File: src/rtl/spi_tx_arbiter.sv
// spi_tx_arbiter: frame-level round-robin scheduler that shares one SPI mode-0
// transmitter between two TX FIFOs, framing each burst with chip select.
module spi_tx_arbiter #(
    parameter int unsigned DATA_WIDTH      = 16,
    parameter int unsigned WORDS_PER_FRAME = 4,
    parameter int unsigned CLK_DIV         = 2,
    parameter int unsigned GAP_CYCLES      = 4
) (
    input  logic                  clock,
    input  logic                  reset,
    input  logic                  enable,
    input  logic [1:0]            src_empty,
    input  logic [DATA_WIDTH-1:0] src_data0,
    input  logic [DATA_WIDTH-1:0] src_data1,
    output logic [1:0]            src_rd,
    output logic                  spi_cs_n,
    output logic                  spi_sck,
    output logic                  spi_mosi,
    output logic [1:0]            grant,
    output logic                  busy,
    output logic                  frame_done
);
    localparam int unsigned CDW = $clog2(CLK_DIV + 1);
    localparam int unsigned BW  = $clog2(DATA_WIDTH + 1);
    localparam int unsigned WW  = $clog2(WORDS_PER_FRAME + 1);
    localparam int unsigned GW  = $clog2(GAP_CYCLES + 1);

    typedef enum logic [2:0] {IDLE, READ, LOAD, SHIFT, GAP} state_t;

    state_t                state, state_nx;
    logic [DATA_WIDTH-1:0] shreg, shreg_nx;
    logic [CDW-1:0]        div_cnt, div_cnt_nx;
    logic [BW-1:0]         bit_cnt, bit_cnt_nx;
    logic [WW-1:0]         word_cnt, word_cnt_nx, word_inc;
    logic [GW-1:0]         gap_cnt, gap_cnt_nx;
    logic                  rr_ptr, rr_ptr_nx;
    logic [1:0]            src_rd_nx, grant_nx, start_grant;
    logic                  cs_n_nx, sck_nx, mosi_nx, frame_done_nx;
    logic                  g_idx, start_ok, pick_ptr, pick, launch;
    logic [DATA_WIDTH-1:0] src_data_g;

    assign g_idx      = grant[1];
    assign src_data_g = g_idx ? src_data1 : src_data0;
    assign busy       = (state != IDLE);
    assign word_inc   = word_cnt + WW'(1);

    // Channel choice; during GAP the pointer it will hold after exit is used.
    always_comb begin
        start_ok = enable && (src_empty != 2'b11);
        pick_ptr = (state == GAP) ? ~g_idx : rr_ptr;
        if (src_empty == 2'b00) pick = pick_ptr;
        else                    pick = src_empty[0];
        start_grant = pick ? 2'b10 : 2'b01;
    end

    always_ff @(posedge clock) begin
        if (reset) begin
            state      <= IDLE;
            shreg      <= '0;
            div_cnt    <= '0;
            bit_cnt    <= '0;
            word_cnt   <= '0;
            gap_cnt    <= '0;
            rr_ptr     <= 1'b0;
            src_rd     <= '0;
            grant      <= '0;
            spi_cs_n   <= 1'b1;
            spi_sck    <= 1'b0;
            spi_mosi   <= 1'b0;
            frame_done <= 1'b0;
        end else begin
            state      <= state_nx;
            shreg      <= shreg_nx;
            div_cnt    <= div_cnt_nx;
            bit_cnt    <= bit_cnt_nx;
            word_cnt   <= word_cnt_nx;
            gap_cnt    <= gap_cnt_nx;
            rr_ptr     <= rr_ptr_nx;
            src_rd     <= src_rd_nx;
            grant      <= grant_nx;
            spi_cs_n   <= cs_n_nx;
            spi_sck    <= sck_nx;
            spi_mosi   <= mosi_nx;
            frame_done <= frame_done_nx;
        end
    end

    always_comb begin
        state_nx      = state;
        shreg_nx      = shreg;
        div_cnt_nx    = div_cnt;
        bit_cnt_nx    = bit_cnt;
        word_cnt_nx   = word_cnt;
        gap_cnt_nx    = gap_cnt;
        rr_ptr_nx     = rr_ptr;
        src_rd_nx     = '0;
        grant_nx      = grant;
        cs_n_nx       = spi_cs_n;
        sck_nx        = spi_sck;
        mosi_nx       = spi_mosi;
        frame_done_nx = 1'b0;
        launch        = 1'b0;

        case (state)
            IDLE: launch = start_ok;
            READ: state_nx = LOAD;
            LOAD: begin
                shreg_nx   = src_data_g;
                mosi_nx    = src_data_g[DATA_WIDTH-1];
                bit_cnt_nx = '0;
                div_cnt_nx = '0;
                sck_nx     = 1'b0;
                state_nx   = SHIFT;
            end
            SHIFT: begin
                if (div_cnt == CDW'(CLK_DIV - 1)) begin
                    div_cnt_nx = '0;
                    if (!spi_sck) begin
                        sck_nx = 1'b1;
                    end else begin
                        sck_nx     = 1'b0;
                        shreg_nx   = shreg << 1;
                        mosi_nx    = shreg[DATA_WIDTH-2];
                        bit_cnt_nx = bit_cnt + BW'(1);
                        if (bit_cnt == BW'(DATA_WIDTH - 1)) begin
                            word_cnt_nx = word_inc;
                            if (word_inc < WW'(WORDS_PER_FRAME) && !src_empty[g_idx]) begin
                                state_nx  = READ;
                                src_rd_nx = grant;
                            end else begin
                                state_nx      = GAP;
                                cs_n_nx       = 1'b1;
                                frame_done_nx = 1'b1;
                                gap_cnt_nx    = '0;
                            end
                        end
                    end
                end else begin
                    div_cnt_nx = div_cnt + CDW'(1);
                end
            end
            GAP: begin
                if (gap_cnt == GW'(GAP_CYCLES - 1)) begin
                    rr_ptr_nx = ~g_idx;
                    // Starting straight from the last GAP cycle keeps the
                    // CS-high time at exactly GAP_CYCLES for back-to-back frames.
                    if (start_ok) begin
                        launch = 1'b1;
                    end else begin
                        state_nx = IDLE;
                        grant_nx = '0;
                    end
                end else begin
                    gap_cnt_nx = gap_cnt + GW'(1);
                end
            end
            default: state_nx = IDLE;
        endcase

        if (launch) begin
            state_nx    = READ;
            grant_nx    = start_grant;
            cs_n_nx     = 1'b0;
            src_rd_nx   = start_grant;
            word_cnt_nx = '0;
        end
    end
endmodule

File: config.mk
export PLATFORM = asap7
export DESIGN_NAME = spi_tx_arbiter
export DESIGN_NICKNAME = d
export VERILOG_FILES = /design/src/rtl/spi_tx_arbiter.sv
export SDC_FILE = /design/constraint.sdc
export NUM_CORES = 1
export LEC_CHECK = 0
export ABC_AREA = 1
export BUFFER_PORTS_ARGS = -buffer_cell BUFx2_ASAP7_75t_R
export CORE_MARGIN = 1.2
export CORE_UTILIZATION = 52
export CORNER = BC
export CTS_CLUSTER_SIZE = 14
export DETAILED_ROUTE_END_ITERATION = 16
export GPL_ROUTABILITY_DRIVEN = 0
export PLACE_DENSITY_LB_ADDON = 0.2
export SLEW_MARGIN = 20
export SYNTH_ARGS = -nofsm -noshare
export SYNTH_HDL_FRONTEND = slang
export SYNTH_SLANG_ARGS = --single-unit
File: constraint.sdc
# times in ps, capacitances in fF
create_clock -name clock -period 240 [get_ports clock]
set_input_delay 48 -clock clock [delete_from_list [all_inputs] [get_ports clock]]
set_output_delay 48 -clock clock [all_outputs]
set_load 5 [all_outputs]
==> impl_summary.txt, run 1 <==
----------------------------------------------------
[Synth]
  Number of different library cells in the post-synthesis netlist ... 29
  Synth area leaders ... DFFHQNx1 35%, AO22x1 8.7%, AO21x1 8.4%
  Compound-cell area share of the yosys netlist ... 29.2%
  Synth Cell Area ... 33.4 µm²
  Number of register bits inferred by synthesis ... 40
  Fraction of the mapped netlist area in simple logic gates ... 25.3%
  Share of synthesized flip-flops with an asynchronous set or reset ... 0%
  Largest area contributor in the synthesized netlist ... DFFHQNx1
  Commonest cells in the synthesized netlist ... 46 x INVx1, 40 x DFFHQNx1, 32 x AO21x1, 25 x NAND2x1, 22 x AO22x1
  Most used DFF post-synth ... DFFHQNx1
  Share of synthesized cell area in full adder, half adder and majority cells ... 0%
  Warnings, synthesis ... 1
  Fraction of the yosys area taken by sequential cells ... 35.0%
  Synth Instances ... 279
  Xor-xnor portion of the synthesized cell area ... 0.962%
  Main combinational cell family by area after synthesis ... compound AO/OA/AOI/OAI gates
  Most frequently used cell type in the post-synthesis netlist ... INVx1
  Fraction of synthesized cell area taken by the top area cell type ... 35.0%
  Average instance area after synthesis ... 0.120 µm²
  Synthesized netlist net count ... 316

[Critical path]
  Reg2reg end ... gap_cnt[2]
  Number of cells traversed by the worst register-to-register path ... 7
  Worst endpoint data arrival time ... 178 ps
  Delay of the slowest cell on the worst path ... 52 ps
  Start-to-end type of the worst setup path ... flop to output port
  Reg2reg start ... state[1]
  Worst EP required ... 192 ps
  Cells along the critical path ... INVx1, BUFx2
  Crit path buffers/inverters ... 2
  Slowest cell on crit path ... INVx1
  Worst-path fanout max ... 19
  Delay-heaviest family, CP ... buffers and inverters
  Element type at the critical path start ... flop
  CP endpoint kind ... output port
  Minimum setup slack among reg-to-reg paths ... 43 ps

[Placed design]
  IO buf count ... 45
  Half-perimeter wire length after detailed placement ... 463 µm

[Clock network]
  Later-pin clock latency in the skew report ... 39 ps
  CTS-repair resized insts ... 0
  Clock tree from TritonCTS ... done
  Postcts setup bufs ... 0
  Clock edge transition at the registers on the reported setup and hold paths ... 26 ps
  Sinks on Clock Net ... 40
  CTS root buffer ... BUFx2
  H-Tree Depth ... 2
  CTS buffer count ... 5
  Total of hold buffers inserted after clock tree synthesis ... 0
  Clock buffer depth ... 2

[STA]
  Post-Route Hold Slack ... 33.0 ps
  Highest achievable clock rate ... 4.43 GHz
  Endpoints failing hold ... 0
  Count of endpoints failing setup in the final report ... 0
  Slew at the pin closest to its max-slew limit ... 101 ps
  Tcrit/Tclk final ... 94.0%
  Tightest slew margin relative to the limit ... 68.4%
  Worst setup skew after layout ... 2.89 ps
  Final Critical Period ... 226 ps
  RSZ-0062 raised after global routing ... false
  Setup tns final ... 0 ps
  Number of max-slew violations in the final report ... 0

[Route]
  Number of design rule violations left after detail routing ... 0
  Total Wirelength ... 593 µm
  Number of iterations in the first detailed-routing pass ... 3
  Average routed wire per standard cell ... 1.55 µm
  Routed via count divided by cell count ... 6.20
  Detailed-route via count ... 2,373
  Antenna Violating Nets Remaining ... 0
  Detailed router's first-iteration violation count ... 58

[Final layout]
  Number of nets in the final layout ... 362
  Fill cell instance count of the final layout ... 369
  Fraction of final layout cells sized beyond drive strength 1 ... 31.1%
  Total inserted antenna cells ... 0
  Area delta synth->final ... 15.5%

[Power and ir drop]
  Leakage power summed over all cells ... 0.0229 µW
  Worst-case vdd ir drop ... 3260 µV
  Power density of the placed cells ... 12,900 mW/mm²

[Global routing]
  GRT Util Overall ... 6.92%
  Maximum number of pins on one net before global-route repair ... 20
  Via count of the first global-routing pass ... 2,304
  First-pass GRT wire length ... 1010 µm
  Congestion Overflow GR ... 0

[Worst hold path]
  Hold Path Stages ... 3
  Min-Delay Startpoint ... src_data1[0]
  WHS Endpoint ... shreg[0]
  Class of the worst hold path ... primary input to flop

[Run]
  Total of max-cap violations ... 0

[Floorplan]
  Effective utilization at floorplan ... 53.7%
  Placeable core region ... 62.2 µm²
  Area enclosed by the die boundary ... 108 µm²
  Die span in y ... 10.4 µm
  Die span in x ... 10.4 µm
  I/O pin total ... 46
  Rows ... 29

[Status]
  Status ... finished clean

----------------------------------------------------
==> placed cells by master, fill, tap and decap left out <==
master	count
BUFx2	50
AOI211x1	1
BUFx4f	2
NOR2x2	5
BUFx3	6
OR2x2	1
AND4x1	2
OR4x1	1
OAI22x1	2
OAI21x1	6
XOR2x2	2
AO21x2	1
INVx2	4
AOI22x1	2
AND3x1	7
NAND3x1	3
OA21x2	5
AO22x1	22
DFFHQNx1	40
AOI21x1	13
AO32x1	1
NOR2x1	20
AND2x2	17
AND2x4	1
NAND2x1	25
OA211x2	3
OR3x1	1
INVx1	46
NAND2x2	4
AO21x1	32
==> logic make-up after synthesis <==
kind of cell	after synthesis
AOI/OAI and AO/OA	88
and+or+nand+nor	87
buffers and inverters	62
DFF	40
xor gates and xnor gates	2
==> power breakdown <==
part	switching (µW)	internal, µW	total [µW]	leakage [µW]
clock network	81.1	48.3	129	0.000391
logic	52.3	49.4	102	0.0159
registers	4.39	260	264	0.00656
==> registers in the layout, summed over array words and instances, names as in the netlist, 2 cells and up <==
signal and flops:
word_cnt 3, gap_cnt 3, src_rd 2, state 3, div_cnt 2, shreg 15, bit_cnt 5, grant 2
==> layout make-up <==
type	count	area, µm²	share of cell area [%]
Timing Repair Buffer	51	3.81	9.88
Sequential cell	40	11.7	30.3
Clock buffer	7	0.598	1.55
Inverter	50	2.25	5.83
Multi-Input combinational cell	177	18.5	48.1
Tap cell	58	1.69	4.39
==> stage by stage <==
step | cell area [µm²] | worst slack [ps] | utilization, % | cells | power, µW
floorplan | 33.4 | 57.6 | - | 279 | 354
finish | 38.5 | 14.4 | 62.0 | 383 | 495
global route | 38.5 | 5.90 | 62.0 | 383 | 509
CTS | 38.5 | 13.6 | 62.0 | 383 | 497
detailed placement | 37.9 | 46.1 | 61.0 | 376 | 376
global placement | 37.9 | 49.7 | 61.0 | 376 | 376
==> worst max path at each step <==
stage | start | end | slack, ps | cells after the start
4_1_cts | grant[1] | grant[1] | 14 | 2
3_3_place_gp | state[1] | gap_cnt[2] | 50 | 7
3_5_place_dp | state[1] | gap_cnt[2] | 46 | 7
2_1_floorplan | state[1] | gap_cnt[2] | 58 | 7
5_1_grt | grant[1] | grant[1] | 6 | 2
6_report | grant[1] | grant[1] | 14 | 2
==> worst register-to-register path: cells and delay by family, from the launching register on <==
family,cells,stage delay (ps)
AO/OA/AOI/OAI,1,9
AND/OR/NAND/NOR,6,126
flip-flops,1,54
==> metal layers <==
metal	wire length [µm]	global-route usage, %
M2	247	15.8
M3	261	12.7
M4	52	2.87
M5	32	2.63
M6	0	0
M7	0	0
No activity file was read; power rests on OpenSTA's default activity.
==> run 2, diff against run 1 <==
--- a/config.mk
+++ b/config.mk
@@ -8,7 +8,7 @@
 export ABC_AREA = 1
 export BUFFER_PORTS_ARGS = -buffer_cell BUFx2_ASAP7_75t_R
 export CORE_MARGIN = 1.2
-export CORE_UTILIZATION = 52
+export CORE_UTILIZATION = 40
 export CORNER = BC
 export CTS_CLUSTER_SIZE = 14
 export DETAILED_ROUTE_END_ITERATION = 16
==> impl_summary.txt, run 2 (synthesis gave the netlist of run 1 again) <==
----------------------------------------------------
[Route]
  Detailed-route via count ... 2,366
  Detailed router's first-iteration violation count ... 81
  Post-route M2 wirelength ... 239 µm
  Antenna Violating Nets Remaining ... 0
  Routed via count divided by cell count ... 6.04
  Sum of M3 wire segment lengths after detailed routing ... 291 µm
  Number of iterations in the first detailed-routing pass ... 4
  Number of design rule violations left after detail routing ... 0
  M4 routed wirelength ... 36 µm
  Total Wirelength ... 608 µm
  Average routed wire per standard cell ... 1.55 µm

[STA]
  Number of max-slew violations in the final report ... 0
  Tcrit/Tclk final ... 91.6%
  Setup tns final ... 0 ps
  Endpoints failing hold ... 0
  Slew at the pin closest to its max-slew limit ... 85.2 ps
  Post-layout worst setup margin ... 20.3 ps
  Count of endpoints failing setup in the final report ... 0
  Final Critical Period ... 220 ps
  Tightest slew margin relative to the limit ... 73.4%
  RSZ-0062 raised after global routing ... false
  Highest achievable clock rate ... 4.55 GHz
  Worst setup skew after layout ... 4.11 ps

[Clock network]
  Clock buffer depth ... 2
  CTS-repair resized insts ... 0
  CTS root buffer ... BUFx2
  Clock tree from TritonCTS ... done
  Later-pin clock latency in the skew report ... 40 ps
  Postcts setup bufs ... 0
  H-Tree Depth ... 2
  CTS buffer count ... 5
  Total of hold buffers inserted after clock tree synthesis ... 0
  Sinks on Clock Net ... 40
  Clock edge transition at the registers on the reported setup and hold paths ... 27 ps

[Critical path]
  Cells along the critical path ... NAND2x1, NOR2x1, INVx1, BUFx2
  Element type at the critical path start ... flop
  Delay of the slowest cell on the worst path ... 54 ps
  Worst endpoint data arrival time ... 172 ps
  Number of cells traversed by the worst register-to-register path ... 7
  CP endpoint kind ... output port
  Worst-path fanout max ... 4
  Crit path capture ... busy
  Slowest cell on crit path ... DFFHQNx1
  Start-to-end type of the worst setup path ... flop to output port
  Reg2reg end ... gap_cnt[2]
  CP Depth ... 4
  Reg2reg start ... state[1]
  Minimum setup slack among reg-to-reg paths ... 46 ps
  First element of the critical path ... state[1]
  Crit path buffers/inverters ... 2
  Delay-heaviest family, CP ... flip-flops
  Worst EP required ... 192 ps

[Global routing]
  Via count of the first global-routing pass ... 2,353
  Congestion Overflow GR ... 0
  First-pass GRT wire length ... 1060 µm
  Maximum number of pins on one net before global-route repair ... 18
  GRT Util Overall ... 6.00%

[Worst hold path]
  Hold Path Stages ... 3
  Class of the worst hold path ... primary input to flop

[Status]
  Status ... finished clean

[Placed design]
  Pre-CTS setup slack ... 47.7 ps
  Half-perimeter wire length after detailed placement ... 483 µm
  IO buf count ... 45

[Final layout]
  Total inserted antenna cells ... 0
  Top reg by flops ... shreg
  Register Area ... 11.7 µm²
  Fill cell instance count of the final layout ... 422
  Most frequent cells in the layout ... 51 x BUFx2, 46 x INVx1, 40 x DFFHQNx1
  Most common cell after layout, fill and taps aside ... BUFx2
  Fraction of final layout cells sized beyond drive strength 1 ... 31.3%
  Number of nets in the final layout ... 362
  Largest registers ... shreg: 15 flops, bit_cnt: 5 flops
  Flip-flop count of the largest register after layout ... 15
  Multi-input logic area ... 18.5 µm²
  Area delta synth->final ... 16.6%

[Floorplan]
  I/O pin total ... 46
  Die span in x ... 11.5 µm
  Rows ... 33
  Placeable core region ... 80.8 µm²
  Die span in y ... 11.5 µm
  Effective utilization at floorplan ... 41.3%
  Area enclosed by the die boundary ... 133 µm²

[Power and ir drop]
  Power density of the placed cells ... 13,200 mW/mm²
  Leakage power summed over all cells ... 0.0230 µW
  Worst-case vdd ir drop ... 2600 µV

[Run]
  Total of max-cap violations ... 0

----------------------------------------------------
-- run 2: cell count changes in the layout (fill, tap and decap cells not counted), sizes merged --
cell / before / now
INV: 50 / 51
-- run 2: final cells by class --
type,instances,area share (%)
clock inverters,1,0.187
repair buffers,51,9.78
inverters,50,5.77
flip-flops and latches,40,30.0
clock buffers,7,1.72
multi-input cells,177,47.6
well taps,66,4.95
-- run 2: where the power goes --
group | internal [µW] | leakage, µW | switching (µW)
Clock | 64.0 | 0.000538 | 84.3
Sequential | 260 | 0.00656 | 4.28
Combinational | 49.3 | 0.0159 | 52.4
Total | 373 | 0.0230 | 141
-- run 2: how the worst min path moves through the flow --
stage	startpoint	to	slack, ps
6_report	src_data1[0]	shreg[0]	32
5_1_grt	src_data1[0]	shreg[0]	31
4_1_cts	src_data1[0]	shreg[0]	32
3_5_place_dp	shreg[13]	shreg[13]	35
3_3_place_gp	shreg[11]	shreg[11]	34
2_1_floorplan	shreg[11]	shreg[11]	33
-- run 2: through the flow --
| stage | area, µm² | utilization, % | hold slack (ps) | std cells | power [µW] |
|---|---|---|---|---|---|
| final | 38.9 | 48.1 | 32.4 | 392 | 514 |
| after global routing | 38.9 | 48.1 | 31.1 | 392 | 528 |
| after CTS | 38.9 | 48.1 | 32.1 | 392 | 517 |
| after detailed placement | 38.2 | 47.2 | 34.5 | 384 | 377 |
| after global placement | 38.2 | 47.2 | 34.0 | 384 | 377 |
| after floorplan | 33.4 | - | 33.3 | 279 | 354 |
-- run 2: per-layer routing --
layer  vias to the layer above  global-route usage (%)  part of all wire, %
M1                        1003                       -                    -
M3                          97                    12.0                   48
M6                           0                       0                    0
M7                           -                       0                    0
M5                           0                    2.49                  6.7
M4                          42                    1.93                  5.9
M2                        1224                    12.8                   39
-- run 2: worst min-delay path: cells and delay by family --
kind | cells | cell delay, ps
AOI/OAI and AO/OA | 2 | 26
buffers and inverters | 1 | 10
==> run 3, diff against run 2 <==
--- a/config.mk
+++ b/config.mk
@@ -12,8 +12,7 @@
 export CORNER = BC
 export CTS_CLUSTER_SIZE = 14
 export DETAILED_ROUTE_END_ITERATION = 16
-export GPL_ROUTABILITY_DRIVEN = 0
-export PLACE_DENSITY_LB_ADDON = 0.2
+export SETUP_SLACK_MARGIN = 30.0
 export SLEW_MARGIN = 20
 export SYNTH_ARGS = -nofsm -noshare
 export SYNTH_HDL_FRONTEND = slang
==> impl_summary.txt, run 3 (synthesis gave the netlist of run 1 again) <==
----------------------------------------------------
[Status]
  Status ... finished clean

[Route]
  Detailed router's first-iteration violation count ... 45
  Total Wirelength ... 615 µm
  Antenna Violating Nets Remaining ... 0
  Routed via count divided by cell count ... 6.01
  Number of iterations in the first detailed-routing pass ... 2
  Average routed wire per standard cell ... 1.55 µm
  Detailed-route via count ... 2,381
  Number of design rule violations left after detail routing ... 0

[Final layout]
  Area delta synth->final ... 18.0%
  Flip-flop count of the largest register after layout ... 15
  Most frequent cells in the layout ... 51 x BUFx2, 46 x INVx1, 37 x DFFHQNx1
  Total inserted antenna cells ... 0
  Number of nets in the final layout ... 366
  Fraction of final layout cells sized beyond drive strength 1 ... 33.3%
  Top reg by flops ... shreg
  Largest registers ... shreg: 15 flops, bit_cnt: 5 flops
  Fill cell instance count of the final layout ... 427
  Most common cell after layout, fill and taps aside ... BUFx2
  Post-layout instance area ... 39.4 µm²

[STA]
  Final Critical Period ... 202 ps
  Count of endpoints failing setup in the final report ... 0
  Endpoints failing hold ... 0
  Worst setup skew after layout ... 4.14 ps
  Slew at the pin closest to its max-slew limit ... 86.0 ps
  Number of max-slew violations in the final report ... 0
  Highest achievable clock rate ... 4.95 GHz
  Post-layout worst setup margin ... 37.9 ps
  Tightest slew margin relative to the limit ... 73.1%
  Post-Route Hold Slack ... 33.4 ps
  RSZ-0062 raised after global routing ... false
  Tcrit/Tclk final ... 84.2%
  Setup tns final ... 0 ps

[Global routing]
  First-pass GRT wire length ... 1000 µm
  GRT Util Overall ... 5.75%
  Maximum number of pins on one net before global-route repair ... 18
  Via count of the first global-routing pass ... 2,358
  Congestion Overflow GR ... 0

[Floorplan]
  I/O pin total ... 46
  Die span in x ... 11.5 µm
  Placeable core region ... 80.8 µm²
  Effective utilization at floorplan ... 41.3%
  Die span in y ... 11.5 µm
  Rows ... 33
  Area enclosed by the die boundary ... 133 µm²

[Critical path]
  Worst-path fanout max ... 17
  Cells along the critical path ... INVx1, BUFx3, BUFx2
  Delay of the slowest cell on the worst path ... 42 ps
  Worst EP required ... 192 ps
  Worst endpoint data arrival time ... 154 ps
  Crit path buffers/inverters ... 3
  Slowest cell on crit path ... DFFHQNx1
  CP endpoint kind ... output port
  Delay-heaviest family, CP ... buffers and inverters
  Element type at the critical path start ... flop
  Start-to-end type of the worst setup path ... flop to output port

[Clock network]
  CTS buffer count ... 5
  Total of hold buffers inserted after clock tree synthesis ... 0
  Clock buffer depth ... 2
  Sinks on Clock Net ... 40
  CTS root buffer ... BUFx2
  H-Tree Depth ... 2
  Later-pin clock latency in the skew report ... 40 ps
  Clock edge transition at the registers on the reported setup and hold paths ... 27 ps
  Clock tree from TritonCTS ... done

[Power and ir drop]
  Worst-case vdd ir drop ... 3440 µV
  Power density of the placed cells ... 13,200 mW/mm²
  Leakage power summed over all cells ... 0.0238 µW

[Placed design]
  IO buf count ... 45
  Final weighted congestion of routability-driven global placement ... 0.511
  Pre-CTS setup slack ... 48.1 ps
  Half-perimeter wire length after detailed placement ... 485 µm
  Standard cell area after detailed placement ... 38.2 µm²

[Worst hold path]
  Class of the worst hold path ... primary input to flop

[Run]
  Total of max-cap violations ... 0

----------------------------------------------------
==> run 3: layer usage <==
layer	global-route usage (%)	vias up	routed length, µm
M1	-	1011	-
M2	12.3	1230	251
M3	11.2	99	281
M4	1.67	41	29
M5	2.95	0	52
M6	0	0	0
M7	0	-	0
==> run 3: worst paths after layout <==
check / startpoint / endpoint / slack, ps / cells after the start
max: grant[1] / grant[1] / 38 / 3
min: src_data1[0] / shreg[0] / 33 / 3
max reg2reg: state[0] / gap_cnt[2] / 47 / 9
min reg2reg: shreg[11] / shreg[11] / 35 / 1
==> run 3: worst register-to-register path, delay by kind of cell, from the launching register on <==
kind,cells,stage delay (ps)
AO/OA/AOI/OAI,1,9
buffers and inverters,2,33
flip-flops,1,51
AND/OR/NAND/NOR,6,93
==> run 3: stage by stage <==
stage	utilization [%]	cells	power (µW)
finish	48.7	396	518
global route	48.7	396	531
CTS	48.3	393	518
detailed placement	47.2	384	377
global placement	47.2	384	377
floorplan	-	279	354
==> run 3: area by class of cell <==
| class | instances | area, µm² | share of cell area (%) |
|---|---|---|---|
| clock buffers | 7 | 0.671 | 1.70 |
| clock inverters | 1 | 0.0729 | 0.185 |
| inverters | 50 | 2.25 | 5.71 |
| multi-input cells | 177 | 18.6 | 47.2 |
| flip-flops and latches | 40 | 11.7 | 29.8 |
| well taps | 66 | 1.92 | 4.89 |
| repair buffers | 55 | 4.16 | 10.6 |
==> run 3: power breakdown <==
group | internal [µW] | leakage, µW | switching, µW
combinational | 51.1 | 0.0165 | 54.2
sequential | 260 | 0.00669 | 3.26
clock | 64.1 | 0.000538 | 85.6
total | 375 | 0.0238 | 143
==> run 3: repair_timing <==
item / 4_1_cts / 5_1_grt
resized for setup: 2 / 2
setup buffers: 1 / 3
pin swaps: 0 / 0
endpoints found under the setup margin: 2 / 1
